`src/rtl/toggle_handshake_tx.sv`:
```
// Source side of a two-phase toggle req/ack clock-domain-crossing handshake.
// One word per transfer: the request level toggles on accept, and the data stays
// frozen on the crossing bus until the synchronized ack level matches the request.
module toggle_handshake_tx #(
    parameter int unsigned WIDTH   = 8,
    parameter int unsigned STAGES  = 2,
    parameter int unsigned TIMEOUT = 64
) (
    input  logic             clk,
    input  logic             reset_n,
    input  logic             send_valid,
    input  logic [WIDTH-1:0] send_data,
    output logic             send_ready,
    output logic             xfer_req,
    output logic [WIDTH-1:0] xfer_data,
    input  logic             xfer_ack,
    output logic             done,
    output logic             timeout_err
);

    // Counter counts up to TIMEOUT; at least one bit even when the timeout is disabled.
    localparam int unsigned CntW = (TIMEOUT == 0) ? 1 : $clog2(TIMEOUT + 1);
    localparam logic [CntW-1:0] CntMax  = CntW'(TIMEOUT);
    localparam logic [CntW-1:0] CntLast = (TIMEOUT == 0) ? '0 : CntW'(TIMEOUT - 1);

    typedef enum logic [1:0] {
        StIdle    = 2'd0,
        StWaitAck = 2'd1,
        StErr     = 2'd2
    } state_e;

    state_e            state_q, state_d;
    logic [STAGES-1:0] ack_sync_q;
    logic              req_q, req_d;
    logic [WIDTH-1:0]  data_q, data_d;
    logic [CntW-1:0]   cnt_q, cnt_d;
    logic              done_q, done_d;
    logic              err_q, err_d;

    logic ack_s;
    logic ack_s_next;
    logic match;
    logic match_next;

    // Ack synchronizer: the only place xfer_ack is sampled.
    always_ff @(posedge clk) begin
        if (!reset_n) begin
            ack_sync_q <= '0;
        end else begin
            ack_sync_q <= {ack_sync_q[STAGES-2:0], xfer_ack};
        end
    end

    assign ack_s      = ack_sync_q[STAGES-1];
    // Value ack_s takes on the coming edge; completion is decided on it so that
    // done and the return of send_ready land in the same cycle as the ack_s change.
    assign ack_s_next = ack_sync_q[STAGES-2];
    assign match      = (ack_s == req_q);
    assign match_next = (ack_s_next == req_q);

    // State and output registers.
    always_ff @(posedge clk) begin
        if (!reset_n) begin
            state_q <= StIdle;
            req_q   <= 1'b0;
            data_q  <= '0;
            cnt_q   <= '0;
            done_q  <= 1'b0;
            err_q   <= 1'b0;
        end else begin
            state_q <= state_d;
            req_q   <= req_d;
            data_q  <= data_d;
            cnt_q   <= cnt_d;
            done_q  <= done_d;
            err_q   <= err_d;
        end
    end

    // Next-state logic and the combinational ready.
    always_comb begin
        state_d    = state_q;
        req_d      = req_q;
        data_d     = data_q;
        cnt_d      = cnt_q;
        done_d     = 1'b0;
        err_d      = err_q;
        send_ready = 1'b0;

        unique case (state_q)
            StIdle: begin
                // A stray ack toggle leaves match low, holding off new words.
                send_ready = match;
                if (send_valid && match) begin
                    req_d   = ~req_q;
                    data_d  = send_data;
                    cnt_d   = '0;
                    state_d = StWaitAck;
                end
            end
            StWaitAck: begin
                if (cnt_q != CntMax) begin
                    cnt_d = cnt_q + 1'b1;
                end
                // Ack arrival wins over a timeout on the same edge.
                if (match_next) begin
                    done_d  = 1'b1;
                    state_d = StIdle;
                end else if ((TIMEOUT != 0) && (cnt_q == CntLast)) begin
                    err_d   = 1'b1;
                    state_d = StErr;
                end
            end
            StErr: begin
                if (cnt_q != CntMax) begin
                    cnt_d = cnt_q + 1'b1;
                end
                // Late ack recovers silently: no done pulse for an overdue transfer.
                if (match_next) begin
                    err_d   = 1'b0;
                    state_d = StIdle;
                end
            end
            default: begin
                state_d = StIdle;
            end
        endcase
    end

    assign xfer_req    = req_q;
    assign xfer_data   = data_q;
    assign done        = done_q;
    assign timeout_err = err_q;

endmodule

```
`config.mk`:
```
export PLATFORM = asap7
export DESIGN_NAME = toggle_handshake_tx
export DESIGN_NICKNAME = d
export VERILOG_FILES = /design/src/rtl/toggle_handshake_tx.sv
export SDC_FILE = /design/constraint.sdc
export NUM_CORES = 1
export LEC_CHECK = 0
export BUFFER_PORTS_ARGS = -buffer_cell BUFx2_ASAP7_75t_R
export CAP_MARGIN = 20
export CORE_ASPECT_RATIO = 0.9
export CORE_MARGIN = 1
export CORE_UTILIZATION = 35
export CORNER = BC
export CTS_BUF_LIST = BUFx4_ASAP7_75t_R BUFx8_ASAP7_75t_R
export CTS_CLUSTER_SIZE = 20
export DETAILED_ROUTE_END_ITERATION = 10
export GPL_ROUTABILITY_DRIVEN = 0
export GPL_TIMING_DRIVEN = 1
export SKIP_CTS_REPAIR_TIMING = 1
export SYNTH_ARGS = -nofsm -noshare
export SYNTH_HDL_FRONTEND = slang
export SYNTH_SLANG_ARGS = --single-unit
```
`constraint.sdc`:
```
# times in ps, capacitances in fF
create_clock -name clk -period 212 [get_ports clk]
set_input_delay 10.6 -clock clk [delete_from_list [all_inputs] [get_ports clk]]
set_output_delay 10.6 -clock clk [all_outputs]
set_load 0.5 [all_outputs]
```
# Yosys cells after proc, flatten, opt, wreduce, memory -nomap -nowiden
# Index checks and enable logic that the tools add are counted.
[totals] ff_bits=22 in_bits=12 out_inout_bits=12 wordCells=45
[classes] addsub=1 eq_ne=12 n_mux=14 bitwise=1 reduce_logical=10
[ops] operator="7-bit 2-to-1 mux" count=2
[ops] operator="7-bit one-hot mux with 2 select lines" count=1
[ops] operator="2-bit 2-to-1 mux" count=4
[ops] operator="2-bit inequality test (second input constant)" count=4
[ops] operator="7-bit by 1-bit adder with 7-bit output (second input constant)" count=1
[ops] operator="7-bit by 6-bit equality test with 1-bit output (second input constant)" count=1
[ops] operator="7-bit inequality test (second input constant)" count=1
[ops] operator="2-bit one-hot mux with 3 select lines" count=1
[ops] operator="3-bit AND reduction" count=2
[ops] operator="1-bit 2-to-1 mux" count=5
[ops] operator="2-bit AND reduction" count=2
[ops] operator="4-bit AND reduction" count=1
[ops] operator="2-bit nonzero test" count=2
[ops] operator="3-bit inequality test (second input constant)" count=1
[ops] operator="1-bit equality test" count=2
[ops] operator="2-bit by 1-bit equality test with 1-bit output (second input constant)" count=1
[ops] operator="2-bit equality test (second input constant)" count=1
[ops] operator="2-bit logical NOT" count=1
[ops] operator="2-bit by 1-bit inequality test with 1-bit output (second input constant)" count=1
[ops] operator="1-bit one-hot mux with 2 select lines" count=1
[ops] operator="2-bit OR reduction" count=1
[ops] operator="1-bit logical AND" count=1
[ops] operator="1-bit inverter" count=1

# Logic depth before layout (Yosys ltp)
# Gate-level depths: netlist of the first run.
[logic_depth] word_depth=4 mapped_depth=6 mapped_depth_nobuf=4

# Worst setup path before layout of the first run
# No wires, ideal clock.
[synth_timing] path_kind="register to register" start="register cnt_q[2]" end="register state_q[1]" setup_ps=15.2 t_arrival_ps=153.9 t_required_ps=196.8 setup_slack_ps=42.9 stages_incl_launch_ff=5 path_buffers=0 period_less_slack_ps=169.1 cell_sequence="DFFHQNx1 > OR5x1 > OR5x1 > OAI21x1 > AND3x2"
[synth_between] elab_chain_len=3
[synth_lines] element="start, declared" line_no="36" text="logic [CntW-1:0] cnt_q, cnt_d;"
[synth_lines] element="start signal, assigned" line_no="74" text="cnt_q <= cnt_d;"
[synth_lines] element="7-bit by 6-bit equality test with 1-bit output" line_no="109" text="end else if ((TIMEOUT != 0) && (cnt_q == CntLast)) begin"
[synth_lines] element="3-bit inequality test (no source line)"
[synth_lines] element="3-bit AND reduction (no source line)"
[synth_lines] element="end signal, assigned" line_no="64" text="state_q <= StIdle;"
[synth_lines] element="end signal, assigned" line_no="71" text="state_q <= state_d;"
[synth_lines] element="end, declared" line_no="32" text="state_e state_q, state_d;"
# No other way between the ends.
# A chain may end at the register's enable or synchronous reset.

# Worst setup path in the final report of the first run
# Same ends and word-level chain as after synthesis.

==> results of run 1 <==
-- metrics by stage --
| step | power, uW | setup WS, ps | util, % | std cells |
|---|---|---|---|---|
| after floorplan | 289 | 42.9 | - | 117 |
| after global placement | 313 | 36.2 | 42.4 | 183 |
| after detailed placement | 314 | 34.0 | 42.4 | 183 |
| after CTS | 416 | 39.2 | 43.5 | 187 |
| after global routing | 429 | 33.7 | 45.3 | 198 |
| final | 415 | 37.9 | 45.3 | 198 |
-- logic make-up (layout without fill, tap and decap cells) --
| family | Yosys count | in the layout | synth area share (%) |
|---|---|---|---|
| flip-flops | 22 | 22 | 41.1 |
| XOR/XNOR | 7 | 7 | 7.28 |
| buffers and inverters | 26 | 61 | 9.24 |
| AND/OR/NAND/NOR | 36 | 36 | 22.9 |
| AO/OA/AOI/OAI | 26 | 26 | 19.5 |
-- cells in the mapped netlist, types with 4 or more instances --
library cell | instances | area (sq um)
AND2x2 | 6 | 0.525
AND3x1 | 5 | 0.437
DFFHQNx1 | 22 | 6.42
INVx1 | 20 | 0.875
NAND2x1 | 9 | 0.787
OA211x2 | 9 | 1.05
OA21x2 | 6 | 0.612
OR3x1 | 4 | 0.350
-- routing by layer --
metal	wire, um	vias up	global-route usage [%]
M1	-	458	-
M2	89	535	8.02
M3	122	42	8.47
M4	13	22	1.46
M5	22	0	3.35
M6	0	0	0
M7	0	-	0
-- flip-flops by register name, summed over array words and instances, names as in the netlist --
signal,count
state_q,2
cnt_q,7
ack_sync_q,2
timeout_err,1
done,1
xfer_data,8
xfer_req,1
-- critical path, cell delays in order, from the launching register on --
cell and delay [ps]:
DFFHQNx1 50, OR5x1 49, OR5x1 39, OAI21x1 7, AND3x2 20
-- power by group --
part | switching, uW | total (uW) | leakage [uW] | internal [uW]
combinational | 50.9 | 117 | 0.00820 | 66.1
clock | 48.1 | 103 | 0.000381 | 55.2
sequential | 14.1 | 195 | 0.00358 | 180
total | 113 | 415 | 0.0122 | 302
-- final timing paths --
kind            startpoint             to  slack (ps)  cells past startpoint
max reg2reg       cnt_q[2]     state_q[1]          38                      4
max               cnt_q[2]     state_q[1]          38                      4
min reg2reg  ack_sync_q[0]  ack_sync_q[1]          52                      2
min                reset_n       cnt_q[4]       -0.08                      2
-- layout make-up --
cell class | instances | share of cell area, %
timing repair buffer | 37 | 14.0
inverter | 20 | 4.46
tap | 46 | 6.84
multi-input combinational | 69 | 39.6
sequential | 22 | 32.7
clock buffer | 4 | 2.45
==> results.py, run 1 <==
metrics = {
    "finish": {
        "finalInstanceArea_sq_um": 19.6,
        "regArea_sq_um": 6.42,
        "final_cell_mix": "BUFx2, DFFHQNx1, INVx1, NAND2x1, OA211x2",
        "syn_to_final_growth_pct": 25.6,
        "multi_input_area_sq_um": 7.76,
        "diodes": 0,
        "drive_above_1_share_pct": 50.0,
        "nFillCells": 227,
        "final_nets": 165,
        "mostFrequentLayoutCell": "BUFx2",
    },
    "clock_tree": {
        "clk_latency_ps": 40,
        "numCtsBuffers": 3,
        "cts_buffer_depth": 2,
        "cts_sinks": 22,
        "path_clk_slew_ps": 19,
        "cts_max_level": 1,
        "tritoncts": "done",
        "clockRootBuffer": "BUFx4",
    },
    "run_status": {
        "status": "finished, violations left",
        "violations": "negative hold slack",
    },
    "global_route": {
        "grt_pass1_wl_um": 397,
        "grt_start_max_net_pins": 23,
        "grt_pass1_vias": 983,
        "grt_overflow_total": 0,
        "grt_usage_pct": 4.31,
    },
    "die": {
        "core-area_sq_um": 43.3,
        "die_y_um": 8.34,
        "pin_count": 24,
        "start_util_pct": 36.1,
        "placementRows": 23,
        "die_x_um": 9.04,
        "die_area_sq_um": 75.4,
    },
    "sta": {
        "fin_crit_ps": 174,
        "slew_headroom_pct": 84.1,
        "tightest_slew_ps": 50.9,
        "totalNegativeSetupSlack_ps": 0,
        "finalMaxSlewViolations": 0,
        "setup_viol": 0,
        "fin_hold_ws_ps": -0.0820,
        "worst_clock_skew_ps": 2.31,
        "max_clock_freq_mhz": 5740,
        "hold_viol": 1,
        "rsz0062_at_grt": "no",
        "post-route-period-util_pct": 82.1,
    },
    "worst_setup_path": {
        "endpoint_kind": "flop",
        "critical_path_class": "reg -> reg",
        "startpoint_type": "flop",
        "worst_ep_arrival_time_ps": 206,
        "critPathRequiredTime_ps": 244,
        "crit_fanout": 6,
    },
    "yosys": {
        "synth_area_per_cell_sq_um": 0.133,
        "syn_nets": 129,
        "synthFlopType": "DFFHQNx1",
        "ys_seq_area_share_pct": 41.1,
        "synth_warnings": 1,
        "ys_types": 29,
        "yosys_register_bits": 22,
        "synthesis.instances": 117,
        "synthArstFlopShare_pct": 0,
        "syn_area_sq_um": 15.6,
    },
    "pwr": {
        "p_leak_uw": 0.0122,
        "ir_worst_vdd_mv": 4.89,
        "p_per_area_mw_per_mm2": 21200,
    },
    "placed_design": {
        "place_hpwl_um": 190,
        "dpl_cell_area_sq_um": 18.3,
        "portBuffers": 23,
    },
    "drt": {
        "drt_iter0_drc": 17,
        "ant_nets": 0,
        "drt_wl_total_um": 247,
        "drcViolationCount": 0,
        "dr.pass1.iters": 2,
        "wire_per_inst_um": 1.25,
        "viasPerCell": 5.34,
        "vias": 1057,
    },
    "worst_hold_path": {
        "hp-class": "in -> reg",
    },
    "job": {
        "maxCapViolCount": 0,
    },
}
Note: power is estimated with default switching activity, not from simulation.
==> inputs of run 2 (changes only) <==
ABC_AREA = 1   (was unset)
clock period = 150 ps   (was 212 ps; I/O delays follow)
==> results.py, run 2 <==
metrics = {
    "worst_setup_path": {
        "critPathRequiredTime_ps": 182,
        "startpoint_type": "flop",
        "worst-path-buf-inv": 1,
        "path_depth": 5,
        "cp_cell_sequence": "XOR2x2 -> BUFx6f -> NOR3x1 -> OR3x1 -> AOI21x1",
        "crit_fanout": 5,
        "crit_slowest_cell": "DFFHQNx1",
        "critPathTopFamily": "simple AND/OR/NAND/NOR gates",
        "reg2regPathDepth": 5,
        "max_stage_delay_ps": 43,
        "endpoint_kind": "flop",
        "critical_path_class": "reg -> reg",
        "worst_ep_arrival_time_ps": 184,
    },
    "clock_tree": {
        "clockRootBuffer": "BUFx4",
        "cts_buffer_depth": 2,
        "cts_max_level": 1,
        "path_clk_slew_ps": 20,
        "numCtsBuffers": 3,
        "tritoncts": "done",
        "clk_latency_ps": 40,
        "cts_sinks": 22,
    },
    "finish": {
        "nFillCells": 246,
        "final_cell_mix": "BUFx2, INVx1, AOI21x1, DFFHQNx1, BUFx3",
        "multi_input_area_sq_um": 9.30,
        "drive_above_1_share_pct": 43.4,
        "mostFrequentLayoutCell": "BUFx2",
        "diodes": 0,
        "final_nets": 218,
        "syn_to_final_growth_pct": 36.6,
        "regArea_sq_um": 6.44,
        "finalInstanceArea_sq_um": 24.3,
        "largest_reg_flops": 8,
        "final_core_util_pct": 50.3,
    },
    "yosys": {
        "synthesis.instances": 139,
        "synth_area_per_cell_sq_um": 0.128,
        "yosys_register_bits": 22,
        "syn_nets": 151,
        "synth_top_area_share_pct": 36.1,
        "synth_common_cells": "INVx1, AOI21x1, DFFHQNx1",
        "synth_warnings": 1,
        "yosys.area.top_type": "DFFHQNx1",
        "yosys-top-cells-area": "DFFHQNx1, AOI21x1, OAI21x1, NAND2x1, INVx1",
        "synth_most_common_cell": "INVx1",
        "synthFlopType": "DFFHQNx1",
        "synthArstFlopShare_pct": 0,
        "syn_area_sq_um": 17.8,
        "ys_seq_area_share_pct": 36.1,
        "ys_types": 27,
    },
    "pwr": {
        "p_int_uw": 394,
        "p_leak_uw": 0.0151,
        "p_switching_uw": 191,
        "p_per_area_mw_per_mm2": 24100,
        "p_sw_share_pct": 32.6,
        "p_total_uw": 585,
        "comb_power_share_pct": 33.6,
        "pwr-share-clk_pct": 21.8,
        "seqPwrFrac_pct": 44.6,
        "ir_worst_vdd_mv": 4.79,
    },
    "run_status": {
        "status": "finished, violations left",
        "violations": "negative setup slack",
    },
    "die": {
        "die_area_sq_um": 83.4,
        "placementRows": 24,
        "pin_count": 24,
        "core-area_sq_um": 48.3,
        "die_x_um": 9.51,
        "start_util_pct": 36.8,
        "die_y_um": 8.76,
    },
    "sta": {
        "finalMaxSlewViolations": 0,
        "post-route-period-util_pct": 101,
        "tightest_slew_ps": 60.0,
        "fin_crit_ps": 152,
        "setup_viol": 10,
        "max_clock_freq_mhz": 6600,
        "worst_clock_skew_ps": 2.25,
        "hold_viol": 0,
        "fin_ws_ps": -1.60,
        "slew_headroom_pct": 81.2,
        "rsz0062_at_grt": "yes",
    },
    "drt": {
        "wire_per_inst_um": 1.25,
        "viasPerCell": 5.21,
        "drcViolationCount": 0,
        "ant_nets": 0,
        "drt_iter0_drc": 15,
        "drt_wl_total_um": 316,
        "dr.pass1.iters": 2,
        "vias": 1319,
    },
    "placed_design": {
        "dp_slack_ps": -2.83,
        "place_hpwl_um": 257,
        "dpl_cell_area_sq_um": 22.4,
        "portBuffers": 23,
    },
    "global_route": {
        "grt_start_max_net_pins": 14,
        "grt_overflow_total": 0,
        "grt_usage_pct": 4.89,
        "grt_pass1_vias": 1269,
        "grt_pass1_wl_um": 521,
    },
    "worst_hold_path": {
        "hp-class": "in -> reg",
        "hold_depth": 4,
    },
    "job": {
        "maxCapViolCount": 0,
    },
}
==> run 2: final timing paths <==
path / to / startpoint / slack [ps]
max: cnt_q[1] / xfer_req / -2
min reg2reg: xfer_data[1] / xfer_data[1] / 36
min: ack_sync_q[0] / xfer_ack / 0.1
max reg2reg: cnt_q[1] / xfer_req / -2
==> run 2: tightest hold or removal path: stages <==
cell and delay [ps]:
BUFx2 10, BUFx2 12, BUFx2 12, AND2x2 12
==> run 2: cell type report <==
type                            count  share of cell area [%]
Sequential cell                    22                    26.5
Tap cell                           48                    5.76
Inverter                           26                    4.80
Clock inverter                      1                   0.300
Timing Repair Buffer               68                    23.1
Multi-Input combinational cell     85                    38.3
Clock buffer                        3                    1.26
==> run 2: cell families (layout without fill, tap and decap cells) <==
kind of cell           Yosys count  after routing  share of synthesized area (%)
AO/OA/AOI/OAI                   40             40                           26.1
XOR/XNOR                         3              3                           2.79
buffers and inverters           32             98                           11.6
flip-flops                      22             22                           36.1
AND/OR/NAND/NOR                 42             42                           23.4
==> run 2: layer usage <==
metal	GRT usage, %	wire, um	vias to the layer above
M7	0	0	-
M6	0	0	0
M5	2.72	14	0
M4	1.85	20	18
M3	8.80	149	39
M2	10.7	131	693
M1	-	-	569
==> run 2: power groups by stage <==
stage	Combinational (uW)	Sequential [uW]	Clock, uW
global route	205	262	134
CTS	184	261	129
floorplan	121	270	0
finish	196	261	128
global placement	182	269	0
detailed placement	183	269	0
==> run 2: per-stage QoR <==
stage / hold slack, ps / instances / TNS [ps]
3_3_place_gp: 21.5 / 228 / -6.75
5_1_grt: 0.300 / 253 / -57.9
6_report: 0.117 / 253 / -7.99
4_1_cts: -23.2 / 232 / -1.55
3_5_place_dp: 21.6 / 228 / -22.6
2_1_floorplan: 9.65 / 139 / -122
==> inputs of run 3 (changes only) <==
clock period = 127 ps   (was 150 ps; I/O delays follow)
==> results.py, run 3 (same netlist as run 2, synthesis figures left out) <==
metrics = {
    "run_status": {
        "status": "finished, violations left",
        "violations": "negative setup slack",
    },
    "worst_setup_path": {
        "startpoint_type": "flop",
        "ff2ff_setup_slack_ps": -23,
        "reg2regPathDepth": 6,
        "startpoint": "state_q[1]",
        "worst_ep_arrival_time_ps": 178,
        "crit_fanout": 5,
        "critical_path_class": "reg -> reg",
        "cp-endpoint": "cnt_q[4]",
        "reg2reg_to": "cnt_q[4]",
        "critPathRequiredTime_ps": 155,
        "endpoint_kind": "flop",
        "r2r_start": "state_q[1]",
    },
    "sta": {
        "hold_viol": 0,
        "finalMaxSlewViolations": 0,
        "setup_viol": 20,
        "rsz0062_at_grt": "yes",
        "max_clock_freq_mhz": 6680,
        "fin_crit_ps": 150,
        "worst_clock_skew_ps": 2.28,
        "post-route-period-util_pct": 118,
        "fin_ws_ps": -22.8,
        "slew_headroom_pct": 81.4,
        "tightest_slew_ps": 59.4,
    },
    "clock_tree": {
        "path_clk_slew_ps": 19,
        "numCtsBuffers": 3,
        "tritoncts": "done",
        "clk_latency_ps": 40,
        "cts_max_level": 1,
        "cts_sinks": 22,
        "cts_buffer_depth": 2,
        "clockRootBuffer": "BUFx4",
    },
    "drt": {
        "m3_wirelength_um": 160,
        "wl_m4_um": 18,
        "ant_nets": 0,
        "viasPerCell": 5.09,
        "drt_wl_total_um": 327,
        "drt_iter0_drc": 29,
        "wire_per_inst_um": 1.23,
        "dr.pass1.iters": 2,
        "vias": 1348,
        "drcViolationCount": 0,
        "wl_m2_um": 133,
    },
    "finish": {
        "largest_reg_flops": 8,
        "fin_cells": 265,
        "finalInstanceArea_sq_um": 25.5,
        "drive_above_1_share_pct": 47.5,
        "final_core_util_pct": 52.8,
        "final_nets": 230,
        "diodes": 0,
        "final_cell_mix": "BUFx2, BUFx3, INVx1, AOI21x1, DFFHQNx1",
        "syn_to_final_growth_pct": 43.4,
        "mostFrequentLayoutCell": "BUFx2",
    },
    "global_route": {
        "grt_start_max_net_pins": 15,
        "grt_pass1_wl_um": 541,
        "grt_usage_pct": 5.16,
        "grt_overflow_total": 0,
        "use_m4_pct": 2.15,
        "grt_pass1_vias": 1245,
        "gr-max-usage-layer": "M2",
        "grt_use_m3_pct": 10.2,
        "use_m2_pct": 11.0,
    },
    "die": {
        "pin_count": 24,
        "die_y_um": 8.76,
        "die_x_um": 9.51,
        "die_area_sq_um": 83.4,
        "core-area_sq_um": 48.3,
        "start_util_pct": 36.8,
        "placementRows": 24,
    },
    "placed_design": {
        "dp.cells": 237,
        "portBuffers": 23,
        "dpl_cell_area_sq_um": 23.0,
        "place_hpwl_um": 273,
    },
    "job": {
        "maxCapViolCount": 0,
    },
    "pwr": {
        "p_leak_uw": 0.0162,
        "p_per_area_mw_per_mm2": 28500,
        "ir_worst_vdd_mv": 9.08,
    },
    "worst_hold_path": {
        "hp-class": "in -> reg",
    },
}
-- run 3: changes by cell type in the layout (fill, tap and decap cells not counted), sizes merged --
| cell | before | now |
|---|---|---|
| INV | 27 | 26 |
| BUF | 71 | 84 |
-- run 3: worst min path at each step --
stage	startpoint	depth (start not counted)	endpoint	slack (ps)
floorplan	xfer_ack	1	ack_sync_q[0]	9
global route	send_data[6]	5	xfer_data[6]	2
CTS	xfer_ack	2	ack_sync_q[0]	-24
global placement	xfer_ack	2	ack_sync_q[0]	20
detailed placement	xfer_ack	2	ack_sync_q[0]	20
finish	send_valid	4	xfer_req	2
-- run 3: power breakdown --
part | switching, uW | internal [uW] | leakage (uW)
clock | 82.0 | 92.3 | 0.000381
combinational | 122 | 123 | 0.0122
sequential | 17.4 | 291 | 0.00367
total | 221 | 506 | 0.0162
-- run 3: worst max-delay path: stages (launching register included) --
cell      delay (ps)
DFFHQNx2          51
XNOR2x1           24
AOI21x1           18
INVx3             10
NAND2x2           15
NAND2x1           10
AOI21x1            9
-- run 3: area by class of cell --
cell class / instances / area, sq um
clock buffer: 4 / 0.481
fill: 246 / 22.8
inverter: 26 / 1.18
multi-input combinational: 85 / 9.43
sequential: 22 / 6.44
tap: 48 / 1.40
timing repair buffer: 80 / 6.56
-- run 3: stage by stage --
| stage | power [uW] | hold slack (ps) | setup TNS (ps) | worst slack (ps) |
|---|---|---|---|---|
| CTS | 708 | -24.0 | -388 | -23.8 |
| global route | 749 | 2.17 | -467 | -28.5 |
| finish | 728 | 1.67 | -372 | -22.8 |
| detailed placement | 540 | 20.4 | -411 | -25.5 |
| floorplan | 461 | 8.50 | -538 | -36.2 |
| global placement | 537 | 20.2 | -387 | -23.8 |
-- run 3: layer usage --
| layer | share of wire (%) | vias up |
|---|---|---|
| M1 | - | 592 |
| M2 | 41 | 698 |
| M3 | 49 | 41 |
| M4 | 5.5 | 17 |
| M5 | 4.6 | 0 |
| M6 | 0 | 0 |
| M7 | 0 | - |
